File: src/rtl/dac_tx_sched.sv
// dac_tx_sched
// Two-requester scheduler feeding a 1-bit DAC. A training-pattern source and a
// payload source each offer W-bit words over valid/ready. One word at a time is
// accepted, shifted out MSB-first on a registered serial bit, and back-to-back
// words are chained with no idle cycle between them. Ties between the two
// requesters alternate round-robin.
//
// Ports
//   clk        single clock, rising edge
//   rstn       asynchronous active-low reset
//   en         scheduler enable (a word in flight always completes)
//   trn_valid  training word offered      trn_data  training word
//   trn_ready  training word accepted this cycle (combinational)
//   dat_valid  payload word offered       dat_data  payload word
//   dat_ready  payload word accepted this cycle (combinational)
//   out_bit    registered serial bit to the DAC
//   busy       a word is being serialized
//   src        source of the current/last word (1 = training, 0 = payload)
//   gap_cnt    saturating count of idle gaps after a word
module dac_tx_sched #(
    parameter int   W        = 8,
    parameter logic IDLE_BIT = 1'b0
) (
    input  logic         clk,
    input  logic         rstn,
    input  logic         en,
    input  logic         trn_valid,
    input  logic [W-1:0] trn_data,
    output logic         trn_ready,
    input  logic         dat_valid,
    input  logic [W-1:0] dat_data,
    output logic         dat_ready,
    output logic         out_bit,
    output logic         busy,
    output logic         src,
    output logic [7:0]   gap_cnt
);

    localparam int            CW   = $clog2(W);
    localparam logic [CW-1:0] LAST = CW'(W - 1);

    typedef enum logic {S_IDLE, S_SHIFT} state_t;

    state_t         r_state;
    state_t         w_state_nxt;
    logic [CW-1:0]  r_cnt;
    logic [W-1:0]   r_shreg;      // bits still to be sent, next one at MSB
    logic           r_out;
    logic           r_src;
    logic           r_last_trn;   // last grant went to training
    logic [7:0]     r_gap;

    logic           w_last_bit;
    logic           w_slot;
    logic           w_gnt_trn;
    logic           w_gnt_dat;
    logic           w_xfer;
    logic [W-1:0]   w_word;

    assign w_last_bit = (r_cnt == LAST);

    // Accept slot: idle, or the LSB cycle of the current word so the next
    // word's MSB follows without a gap.
    assign w_slot = en & ((r_state == S_IDLE) | ((r_state == S_SHIFT) & w_last_bit));

    // Round-robin on ties: training wins unless it was the last one granted.
    assign w_gnt_trn = trn_valid & (~dat_valid | ~r_last_trn);
    assign w_gnt_dat = dat_valid & ~w_gnt_trn;

    // Gated by rstn so ready is low for the whole time reset is held.
    assign trn_ready = rstn & w_slot & w_gnt_trn;
    assign dat_ready = rstn & w_slot & w_gnt_dat;

    // A ready is only ever raised for a valid requester.
    assign w_xfer = trn_ready | dat_ready;
    assign w_word = trn_ready ? trn_data : dat_data;

    always_comb begin
        w_state_nxt = r_state;
        case (r_state)
            S_IDLE:  if (w_xfer) w_state_nxt = S_SHIFT;
            S_SHIFT: if (w_last_bit && !w_xfer) w_state_nxt = S_IDLE;
            default: w_state_nxt = S_IDLE;
        endcase
    end

    always_ff @(posedge clk or negedge rstn) begin
        if (!rstn) begin
            r_state    <= S_IDLE;
            r_cnt      <= '0;
            r_shreg    <= '0;
            r_out      <= IDLE_BIT;
            r_src      <= 1'b0;
            r_last_trn <= 1'b0;
            r_gap      <= 8'd0;
        end else begin
            r_state <= w_state_nxt;

            if (w_xfer) begin
                r_out      <= w_word[W-1];
                r_shreg    <= {w_word[W-2:0], 1'b0};
                r_cnt      <= '0;
                r_src      <= trn_ready;
                r_last_trn <= trn_ready;
            end else if (r_state == S_SHIFT) begin
                if (w_last_bit) begin
                    r_out <= IDLE_BIT;
                    r_cnt <= '0;
                end else begin
                    r_out   <= r_shreg[W-1];
                    r_shreg <= {r_shreg[W-2:0], 1'b0};
                    r_cnt   <= r_cnt + CW'(1);
                end
            end

            // A gap is only counted when the scheduler was enabled and still
            // found nothing to chain onto the finishing word.
            if ((r_state == S_SHIFT) && w_last_bit && en && !w_xfer && (r_gap != 8'hFF))
                r_gap <= r_gap + 8'd1;
        end
    end

    assign out_bit = r_out;
    assign busy    = (r_state == S_SHIFT);
    assign src     = r_src;
    assign gap_cnt = r_gap;

endmodule

File: config.mk
export PLATFORM = ihp-sg13g2
export DESIGN_NAME = dac_tx_sched
export DESIGN_NICKNAME = d
export VERILOG_FILES = /design/src/rtl/dac_tx_sched.sv
export SDC_FILE = /design/constraint.sdc
export NUM_CORES = 1
export LEC_CHECK = 0
export BUFFER_PORTS_ARGS = -buffer_cell sg13g2_buf_4
export CORE_MARGIN = 35
export CORE_UTILIZATION = 45
export DETAILED_ROUTE_END_ITERATION = 10
export HOLD_SLACK_MARGIN = 0.15
export PLACE_DENSITY = 0.76
export SETUP_SLACK_MARGIN = 0.1
export SYNTH_ARGS = -nofsm -noshare
export SYNTH_HDL_FRONTEND = slang
export SYNTH_SLANG_ARGS = --single-unit
export TNS_END_PERCENT = 10
File: constraint.sdc
create_clock -name clk -period 1.6 [get_ports clk]
set_input_delay 0.16 -clock clk [delete_from_list [all_inputs] [get_ports clk]]
set_output_delay 0.16 -clock clk [all_outputs]
set_load 0.02 [all_outputs]
* After elaboration in Yosys (flattened, before gate mapping) *
Cells that the tools add are included.
Widths: inputs -> output; s select.

word-level totals
  register bits = 22
  input port bits = 21
  output and inout bits = 13
  word-level logic and storage cells = 46

operators by class
  add/subtract/negate cells = 2
  equality and inequality tests = 3
  multiplexer cells = 13
  bitwise operators = 14
  reductions and logical operators = 8

operators with widths
  operator             number
  $mux 8               4
  $mux 3               3
  $add 8x1->8 const B  1
  $ne 8x8->1 const B   1
  $and 1x1->1          7
  $logic_and 1x1->1    5
  $mux 1               5
  $not 1->1            4
  $add 3x1->3 const B  1
  $eq 3x3->1 const B   1
  $or 1x1->1           3
  $ne 2x1->1 const B   1
  $pmux 1 s2           1
  $reduce_and 2->1     1
  $reduce_bool 2->1    1
  $logic_not 1->1      1

* Depth between registers and ports, before layout *
Gate-level depths: netlist of the first run.

  depth in word-level cells = 11
  gate-level depth with buffers = 6
  gate-level depth less buffers = 4

* Worst setup path after synthesis of the first run *
OpenSTA, ideal clock, no wires.

  path type = reg-to-reg
  start = reg r_state (netlist: busy)
  end = reg r_gap[1] (netlist: gap_cnt[1])
  library setup time = 122 ps
  arrival time = 842 ps
  required time = 1478 ps
  setup slack = 635 ps
  cell stages (with the launch flop) = 5
  buffers on the path = 0
  clock period less this slack = 965 ps
  cells stage by stage = dfrbpq_1 -> and3_1 -> nand4_1 -> nor2_2 -> mux2_1

between the ends
  word-level cells in the longest chain between the ends = 9
  elaborated cells on any way between the ends = 13
  those cells by class = bitwise (8); reduce/logical (5)

RTL lines
  item                                             line    text
  start, declared                                  44      state_t r_state;
  start signal, assigned                           97      r_state <= w_state_nxt;
  $and 1x1->1 / $not 1->1 (equally long branches)  64      assign w_slot = en & ((r_state == S_IDLE) | ((r_state == S_SHIFT) & w_last_bit));
  $or 1x1->1                                       64
  $and 1x1->1                                      64
  $and 1x1->1                                      71, 72
  $and 1x1->1 (on tied branches)                   71, 72
  $or 1x1->1                                       75      assign w_xfer = trn_ready | dat_ready;
  $logic_not 1->1                                  118     if ((r_state == S_SHIFT) && w_last_bit && en && !w_xfer && (r_gap != 8'hFF))
  $logic_and 1x1->1 * (2 in a row)                 118
  end signal, assigned                             119     r_gap <= r_gap + 8'd1;
  end, declared                                    51      logic [7:0] r_gap;

Mark *: on every way between the ends. The rest lies on a longest branch, timed or not.
A chain may end at the register's enable or synchronous reset.

* Worst setup path after layout of the first run *
  start = reg r_cnt[2]
  end = out dat_ready

between the ends
  word-level cells in the longest chain between the ends = 6

RTL lines
  item                      line  text
  start, declared           46    logic [CW-1:0] r_cnt;
  start signal, assigned    112   r_cnt <= r_cnt + CW'(1);
  $eq 3x3->1                60    assign w_last_bit = (r_cnt == LAST);
  $and 1x1->1               64
  $or 1x1->1                64
  $and 1x1->1               64
  $and 1x1->1 (2 in a row)  72    assign dat_ready = rstn & w_slot & w_gnt_dat;
  end, declared             32    output logic dat_ready,

No other way between the ends.

==> results of run 1 <==
==> cells in the final DEF (no fill, tap or decap) <==
master and instances:
nand2_2 1, or2_1 1, nand3_1 3, buf_1 8
nor3_1 1, a22oi_1 7, a21oi_1 10, nor2_1 4
mux2_1 3, o21ai_1 17, nand4_1 8, nor2_2 1
and4_1 1, nor2b_1 3, or2_2 1, nand2_1 9
buf_2 5, inv_1 12, buf_4 34, and3_1 3
nand3b_1 2, and2_1 9, mux2_2 1, a221oi_1 6
dlygate4sd3_1 3, a21o_1 1, nand2b_1 2, dfrbpq_1 21
==> Yosys cell counts (all sizes together) <==
cell type | n | area, sq um
dfrbpq | 21 | 1030
o21ai | 17 | 154
a21oi | 10 | 90.7
nand2 | 10 | 76.2
and2 | 9 | 81.6
inv | 9 | 49.0
buf | 8 | 61.7
nand4 | 8 | 87.1
a22oi | 7 | 75.9
a221oi | 6 | 87.1
nor2 | 5 | 39.9
mux2 | 4 | 74.4
and3 | 3 | 38.1
nand3 | 3 | 27.2
nor2b | 3 | 27.2
nand2b | 2 | 18.1
nand3b | 2 | 25.4
or2 | 2 | 20.0
a21o | 1 | 12.7
and4 | 1 | 14.5
nor3 | 1 | 9.07
==> layer usage <==
layer   track usage  share of wire  routed length [um]  vias to the layer above
Metal4     0.000459          0.042                 221                        0
Metal1            -              -                   -                      584
Metal3       0.0625           0.45                2370                       40
Metal5            0              0                   0                        -
Metal2       0.0865           0.50                2620                      528
==> kinds of logic after synthesis <==
logic type      after synthesis
simple gates                 49
flops                        21
mux                           4
buf+inv                      17
compound gates               41
==> what timing repair did <==
action	4_1_cts	5_1_grt
hold buffers	1	2
endpoints found under the setup margin	0	1
setup buffers	0	3
endpoints found under the hold margin	1	7
==> power breakdown <==
part	switching, mW	internal, mW
registers	0.0839	0.892
logic	0.223	0.192
clock network	0.118	0.0681
total	0.426	1.15
==> worst min path at each step <==
stage,from,cells past startpoint,slack [ns],to
6_report,dat_data[4],3,0.16,r_shreg[5]
2_1_floorplan,rstn,0,0.26,busy
5_1_grt,dat_data[4],3,0.15,r_shreg[5]
3_5_place_dp,r_shreg[6],2,0.30,r_shreg[7]
4_1_cts,dat_data[4],3,0.15,r_shreg[5]
3_3_place_gp,r_shreg[6],2,0.29,r_shreg[7]
==> registers in the layout (all words and copies together), names as in the netlist <==
register and flops:
gap_cnt 8, r_shreg 7, busy 1, out_bit 1
r_cnt 3, r_last_trn 1
==> layout make-up <==
type                    instances  area, sq um  area share
repair buffers                 45          601       0.222
inverters                       9         49.0      0.0181
flip-flops and latches         21         1030       0.381
clock inverters                 3         16.3     0.00605
clock buffers                   5         45.4      0.0168
multi-input cells              94          960       0.356
==> per-stage QoR <==
step / hold WS (ns) / cell area [sq um] / utilization / std cells
after detailed placement: 0.300 / 2560 / 0.585 / 163
final: 0.158 / 2700 / 0.616 / 177
after global routing: 0.154 / 2700 / 0.616 / 177
after CTS: 0.152 / 2640 / 0.602 / 172
after global placement: 0.295 / 2560 / 0.585 / 163
after floorplan: 0.257 / 2100 / - / 132
==> worst register-to-register path, stage by stage (launching register included) <==
cell and delay (ns):
dfrbpq_1 0.27, and3_1 0.22, nand4_1 0.24, nor2_2 0.11, mux2_1 0.17
==> results_dict.tcl, run 1 <==
set metrics [dict create \
    status "finished clean" \
    rows 17 \
    grt_overflow 0 \
    synth_cell_types 26 \
    crit_path_cell_trace "nand3_1 -> buf_4 -> nand2_1 -> nand2_2 -> nor2_1 -> buf_4" \
    power_density_nw_per_um2 584 \
    cap_violations 0 \
    grt_use_total 0.0368 \
    p_leak_nw 120 \
    vias 1152 \
    start_util 0.479 \
    cts_buffers 5 \
    antenna_cells 0 \
    synth_warnings 1 \
    drv_fanout 0 \
    die_h_um 138 \
    die_area_sq_um 19100 \
    drv_slew 0 \
    io_buffer_count 33 \
    endpoint_kind "output pin" \
    syn_area_sq_um 2100 \
    dp_worst_setup_slack_ns 0.407 \
    cpMostUsedCell "buf_4" \
    tritoncts "built" \
    crit_buf_inv 2 \
    fin_crit_sh 0.790 \
    reg2reg_slack_ns 0.48 \
    synth_compound_area_frac 0.200 \
    fill_cells 240 \
    hold_path_class "in -> reg" \
    r2r_cells 4 \
    grt_first_pass_wirelength_um 7780 \
    synth_simple_gate_area_frac 0.221 \
    max_freq_ghz 0.791 \
    setup_viol 0 \
    io_pins 34 \
    yosys-mux-area-fraction 0.0354 \
    rsz0062_at_grt "no" \
    taps 0 \
    post-route-drc-count 0 \
    path_clk_slew_ns 0.07 \
    fin_crit_ns 1.26 \
    totalNegativeSetupSlack_ns 0 \
    drt-pass1-iter-count 4 \
    place_congestion 0.502 \
    area.growth.synth_to_final_pct 28.6 \
    cp_slowest_cell "dfrbpq_1" \
    nNetsFinal 197 \
    syn_inst 132 \
    worst_slew_pin_slew_ns 0.226 \
    vias_per_cell 6.51 \
    cp.arrival_ns 1.10 \
    critPathLaunchType "flop" \
    first_global_vias 1154 \
    cp_num_cells 6 \
    path_max_fanout 8 \
    synth_xor_area_frac 0 \
    core_sq_um 4380 \
    ir_worst_vdd_uv 4670 \
    fin_skew_ns 0.00719 \
    finalHoldViolCount 0 \
    finalPower_mw 1.58 \
    hpwlAfterDp_um 4220 \
    routedWlPerCell_um 29.4 \
    crit_family "simple AND/OR/NAND/NOR gates" \
    clk_latency_ns 0.20 \
    antenna_found_initial 0 \
    setup_ws_ns 0.336 \
    clockBufferDepth 2 \
    wl_um 5210 \
    grt_max_degree 9 \
    r2r-start "busy" \
    critical_path_class "reg -> out" \
    setup.worst_path.end "dat_ready" \
    drt-initial-drc-count 89 \
    maxSlewHeadroom 0.910 \
    final_layout_size_suffix_gt1_frac 0.243 \
    cts_root_buf "buf_2" \
    startpoint "r_cnt[2]" \
    cp_slowest_stage_delay_ns 0.24 \
    ant_nets 0 \
    syn-num-nets 153 \
    die_x_um 138 \
    r2r-end "gap_cnt[1]" \
    yosysSeqAreaShare 0.490 \
    synth_seq_cells 21 \
    crit_required_ns 1.44 \
    clock_sinks 21 \
    synth_comb_area_leader "simple AND/OR/NAND/NOR gates" \
    syn_area_per_cell_sq_um 15.9 \
    cts_resized 0 \
    htree_levels 2 \
]
Power figures use the tool's default switching activity.
==> run 2, diff against run 1 <==
Settings changed: ABC_AREA set to 1, PLACE_DENSITY 0.76 to 0.79.
Clock period 1.6 ns to 1.1 ns, I/O delays scaled along.
==> run 2 against run 1 <==
Effect of this change: the flow now finishes with violations (setup timing); register-to-register slack got worse by 0.52 ns; power is 75% higher; synthesized cell count grew 9.8%; design area grew 12%; non-clock buffer count rose by 30; largest cell class unchanged.
==> results_dict.tcl, run 2 <==
set metrics [dict create \
    finalHoldViolCount 0 \
    clk_latency_ns 0.21 \
    tritoncts "built" \
    die_area_sq_um 19300 \
    seq_area_sq_um 1040 \
    finalPower_mw 2.76 \
    syn_area_sq_um 2130 \
    dp_worst_setup_slack_ns -0.00795 \
    r2r-start "r_cnt[0]" \
    wl_um 5430 \
    antenna_found_initial 0 \
    die_h_um 139 \
    vias_per_cell 5.44 \
    cp.arrival_ns 1.23 \
    synth_warnings 1 \
    clockBufferDepth 2 \
    ant_nets 0 \
    cap_violations 0 \
    io_buffer_count 33 \
    routedWlPerCell_um 24.1 \
    startpoint "r_cnt[0]" \
    syn_area_per_cell_sq_um 14.7 \
    vias 1225 \
    stdcell_area_sq_um 3030 \
    syn-num-nets 166 \
    crit_path_cell_trace "nand3_1 -> nand2_2 -> nand2_2 -> a21oi_2 -> buf_4 -> nand3_1 -> nand2_1 -> nand2_1 -> nand2_1" \
    endpoint_kind "flop" \
    crit_required_ns 1.19 \
    nNetsFinal 245 \
    cpMostUsedCell "nand2_1" \
    setup_viol 10 \
    synth.top_cells.by_count "36 x nand2_1, 21 x dfrbpq_1, 15 x inv_1" \
    io_pins 34 \
    syn_inst 145 \
    drt-pass1-iter-count 4 \
    fin_crit_ns 1.14 \
    cts_root_buf "buf_2" \
    synth_seq_cells 21 \
    grt_use_total 0.0378 \
    hold_path_class "in -> reg" \
    multiInputGateArea_sq_um 953 \
    start_util 0.483 \
    cp_slowest_stage_delay_ns 0.21 \
    fill_cells 213 \
    hpwlAfterDp_um 4070 \
    fin_skew_ns 0.00541 \
    power_density_nw_per_um2 912 \
    synth_cell_types 23 \
    path_max_fanout 7 \
    rsz0062_at_grt "yes" \
    max_freq_ghz 0.876 \
    core_sq_um 4410 \
    largest_reg_flops 8 \
    area.growth.synth_to_final_pct 42.1 \
    final_layout_size_suffix_gt1_frac 0.307 \
    grt_first_pass_wirelength_um 8090 \
    maxSlewHeadroom 0.903 \
    path_clk_slew_ns 0.07 \
    setup_ws_ns -0.0412 \
    taps 0 \
    ir_worst_vdd_uv 7010 \
    failed_checks "setup timing" \
    ys_top_cells_by_area "dfrbpq_1 48%, nand2_1 12%, nand3_1 5.5%" \
    critPathLaunchType "flop" \
    post-route-drc-count 0 \
    yosysSeqAreaShare 0.483 \
    place_congestion 0.459 \
    die_x_um 139 \
    fin_crit_sh 1.04 \
    fin_cells 225 \
    final_cell_mix "34 x nand2_1, 33 x buf_4, 30 x buf_1" \
    placed_cells 192 \
    rows 17 \
    synth_area_leader_cell "dfrbpq_1" \
    antenna_cells 0 \
    drv_fanout 0 \
    first_global_vias 1196 \
    ys.flop_type "dfrbpq_1" \
    final_common_cell "nand2_1" \
    grt_max_degree 9 \
    yosysTopAreaCellShare 0.483 \
    clock_sinks 21 \
    placed_area_sq_um 2710 \
    htree_levels 2 \
    yosysMostFrequentCell "nand2_1" \
    worst_slew_pin_slew_ns 0.243 \
    p_leak_nw 108 \
    cts_buffers 5 \
    drt-initial-drc-count 85 \
    status "finished, violations left" \
    cp_slowest_cell "dfrbpq_2" \
    grt_overflow 0 \
    hp-start "dat_data[6]" \
    totalNegativeSetupSlack_ns -0.241 \
    drv_slew 0 \
    critical_path_class "reg -> reg" \
]
[run 2: cell types whose count changed after synthesis, moves of 4 or more]
cell,change
nand2_2,+4
buf_1,-6
o21ai_1,-8
and2_1,-8
nand2b_1,+8
a22oi_1,-5
inv_1,+6
a21oi_1,-8
nand2_1,+27
a221oi_1,-6
nand3_1,+10
[run 2: through the flow]
step / utilization / hold WS, ns
2_1_floorplan: - / 0.207
3_3_place_gp: 0.613 / 0.281
3_5_place_dp: 0.613 / 0.289
4_1_cts: 0.675 / 0.155
5_1_grt: 0.686 / 0.172
6_report: 0.686 / 0.176
[run 2: cell type report]
cell class                      instances  area share
Sequential cell                        21       0.344
Multi-Input combinational cell        104       0.315
Timing Repair Buffer                   75       0.285
Inverter                               17      0.0360
Clock buffer                            5      0.0150
Clock inverter                          3     0.00540
[run 2: path summary, 6_finish.rpt]
kind,to,slack (ns),cells after the start
worst max-delay path,r_shreg[6],-0.04,9
worst max register to register,r_shreg[6],-0.04,9
max in group asynchronous,r_shreg[4],0.48,3
worst min-delay path,r_shreg[7],0.18,4
worst min register to register,r_shreg[2],0.31,2
min in group asynchronous,r_cnt[1],0.30,2
[run 2: per-layer routing]
layer	vias to the layer above	track usage	wire length [um]	part of all wire
Metal4	0	0	256	0.047
Metal2	530	0.112	3530	0.65
Metal3	56	0.0463	1640	0.30
Metal1	639	-	-	-
Metal5	-	0	0	0
[run 2: cells by family (layout without fill, tap and decap cells)]
logic type | after synthesis | after routing | share of synthesized area
buf+inv | 20 | 100 | 0.0750
compound gates | 16 | 16 | 0.0766
flops | 21 | 21 | 0.483
xor+xnor | 6 | 6 | 0.0409
simple gates | 82 | 82 | 0.325
[run 2: worst max-delay path, delay by kind of cell, from the launching register on]
kind / cells / cell delay (ns)
and+or+nand+nor: 7 / 0.51
DFF: 1 / 0.21
AOI/OAI and AO/OA: 1 / 0.15
buffers and inverters: 1 / 0.16
[run 2: power by group]
group | total (mW) | internal, mW | switching (mW)
clock network | 0.280 | 0.0993 | 0.180
logic | 0.980 | 0.451 | 0.529
registers | 1.50 | 1.41 | 0.0888
[run 2: timing repair]
action	CTS	global route
setup endpoints to repair	20	22
pin swaps	5	5
hold buffers	4	0
resized for setup	7	8
endpoints found under the hold margin	2	0
setup buffers	18	3
==> run 3, diff against run 2 <==
Settings changed: CORE_ASPECT_RATIO set to 1.2.
==> run 3 against run 2 <==
Effect of this change: the run still ends with setup timing unresolved; worst hold slack got worse by 0.0071 ns; critical path depth fell by 3; non-clock buffer count rose by 11; clock skew rose by 0.0022 ns; clock power rose by 27%; critical endpoint is now trn_ready.
==> results_dict.tcl, run 3 (synthesized netlist as in run 2, its figures left out) <==
set metrics [dict create \
    cap_violations 0 \
    grt_first_pass_wirelength_um 8200 \
    final_common_cell "buf_1" \
    cts_root_buf "buf_4" \
    fin_skew_ns 0.00757 \
    ant_nets 0 \
    grt_use_total 0.0385 \
    fin_crit_sh 1.01 \
    first_global_vias 1245 \
    failed_checks "setup timing" \
    grt_overflow 0 \
    critPathLaunchType "flop" \
    r2r_cells 8 \
    antenna_found_initial 0 \
    min_to "r_shreg[7]" \
    finalHoldViolCount 0 \
    holdPathStages 4 \
    start_util 0.475 \
    clk_latency_ns 0.19 \
    r2r-end "gap_cnt[3]" \
    placed_area_sq_um 2710 \
    setup_viol 3 \
    worst_slew_pin_slew_ns 0.247 \
    post-route-drc-count 0 \
    ir_worst_vdd_uv 7350 \
    crit_path_cell_trace "nand3_1 -> nand2_2 -> nand3_1 -> buf_1 -> inv_2 -> buf_4" \
    status "finished, violations left" \
    rows 19 \
    r2r-start "r_last_trn" \
    taps 0 \
    path_max_fanout 3 \
    dp_worst_setup_slack_ns -0.0154 \
    drt-initial-drc-count 70 \
    finalPower_mw 2.89 \
    die_h_um 145 \
    vias 1288 \
    htree_levels 2 \
    nNetsFinal 256 \
    die_area_sq_um 19300 \
    path_clk_slew_ns 0.05 \
    largest_reg_flops 8 \
    hp-start "dat_data[6]" \
    totalNegativeSetupSlack_ns -0.0105 \
    area.growth.synth_to_final_pct 49.0 \
    clockBufferDepth 2 \
    crit_required_ns 0.99 \
    hpwlAfterDp_um 4030 \
    drt-pass1-iter-count 4 \
    stdcell_area_sq_um 3170 \
    hold_path_class "in -> reg" \
    core_sq_um 4480 \
    max_freq_ghz 0.904 \
    drv_fanout 0 \
    clock_sinks 21 \
    drv_slew 0 \
    fill_cells 186 \
    grt_max_degree 9 \
    die_x_um 133 \
    tritoncts "built" \
    fin_cells 236 \
    rsz0062_at_grt "yes" \
    wl_um 5530 \
    fin_crit_ns 1.11 \
    dr_wl_metal4_um 148 \
    maxSlewHeadroom 0.902 \
    reg2reg_slack_ns 0 \
    routedWlPerCell_um 23.4 \
    antenna_cells 0 \
    cpMostUsedCell "nand3_1" \
    place_congestion 0.525 \
    final_cell_mix "39 x buf_1, 38 x buf_4, 30 x nand2_1" \
    metal2_length_um 3200 \
    cp.arrival_ns 1.00 \
    critical_path_class "reg -> out" \
    io_pins 34 \
    final_layout_size_suffix_gt1_frac 0.331 \
    cp_slowest_cell "dfrbpq_2" \
    endpoint_kind "output pin" \
    wl_metal3_um 2180 \
    placed_cells 191 \
    setup_ws_ns -0.00569 \
    p_leak_nw 112 \
    cp_slowest_stage_delay_ns 0.20 \
    power_density_nw_per_um2 910 \
    cts_buffers 5 \
    vias_per_cell 5.46 \
    io_buffer_count 33 \
]
==> run 3: cell count changes in the layout (fill, tap and decap cells not counted), sizes merged <==
| cell | before | now |
|---|---|---|
| buf | 76 | 89 |
| dlygate4sd3 | 4 | 2 |
==> run 3: worst max path at each step <==
| stage | depth (start not counted) | to | slack [ns] | from |
|---|---|---|---|---|
| finish | 6 | trn_ready | -0.006 | r_cnt[0] |
| global route | 9 | r_shreg[4] | -0.09 | r_cnt[0] |
| CTS | 9 | gap_cnt[5] | 0.06 | r_cnt[2] |
| detailed placement | 9 | gap_cnt[3] | -0.02 | busy |
| global placement | 9 | gap_cnt[2] | 0.05 | busy |
| floorplan | 9 | gap_cnt[4] | 0.1 | gap_cnt[0] |
==> run 3: final cells by class <==
| type | count | area (sq um) | area share |
|---|---|---|---|
| flip-flops and latches | 21 | 1040 | 0.328 |
| clock inverters | 3 | 16.3 | 0.00515 |
| clock buffers | 5 | 72.6 | 0.0229 |
| multi-input cells | 104 | 974 | 0.307 |
| repair buffers | 86 | 962 | 0.303 |
| inverters | 17 | 107 | 0.0337 |
==> run 3: worst max-delay path: cells and delay by family, from the launching register on <==
family	cells	cell delay, ns
buffers and inverters	3	0.26
and+or+nand+nor	3	0.35
DFF	1	0.20
==> run 3: through the flow <==
stage / util / hold slack (ns)
6_report: 0.708 / 0.169
5_1_grt: 0.708 / 0.179
4_1_cts: 0.676 / 0.164
3_5_place_dp: 0.604 / 0.283
3_3_place_gp: 0.604 / 0.283
2_1_floorplan: - / 0.207
==> run 3: power breakdown <==
part           internal, mW  switching (mW)
logic                 0.477           0.546
registers              1.42          0.0891
clock network         0.176           0.180
total                  2.07           0.815
==> run 3: layer usage <==
layer / track usage / share of wire / vias to the layer above
Metal2: 0.0999 / 0.58 / 596
Metal5: 0 / 0 / -
Metal4: 0 / 0.027 / 0
Metal3: 0.0580 / 0.39 / 26
Metal1: - / - / 666
==> run 3: what timing repair did <==
action / CTS / global route
pin swaps: 7 / 11
hold buffers: 2 / 0
setup buffers: 23 / 12
endpoints found under the hold margin: 1 / 0
resized for setup: 7 / 15
cloned: 0 / 0
setup endpoints to repair: 18 / 22
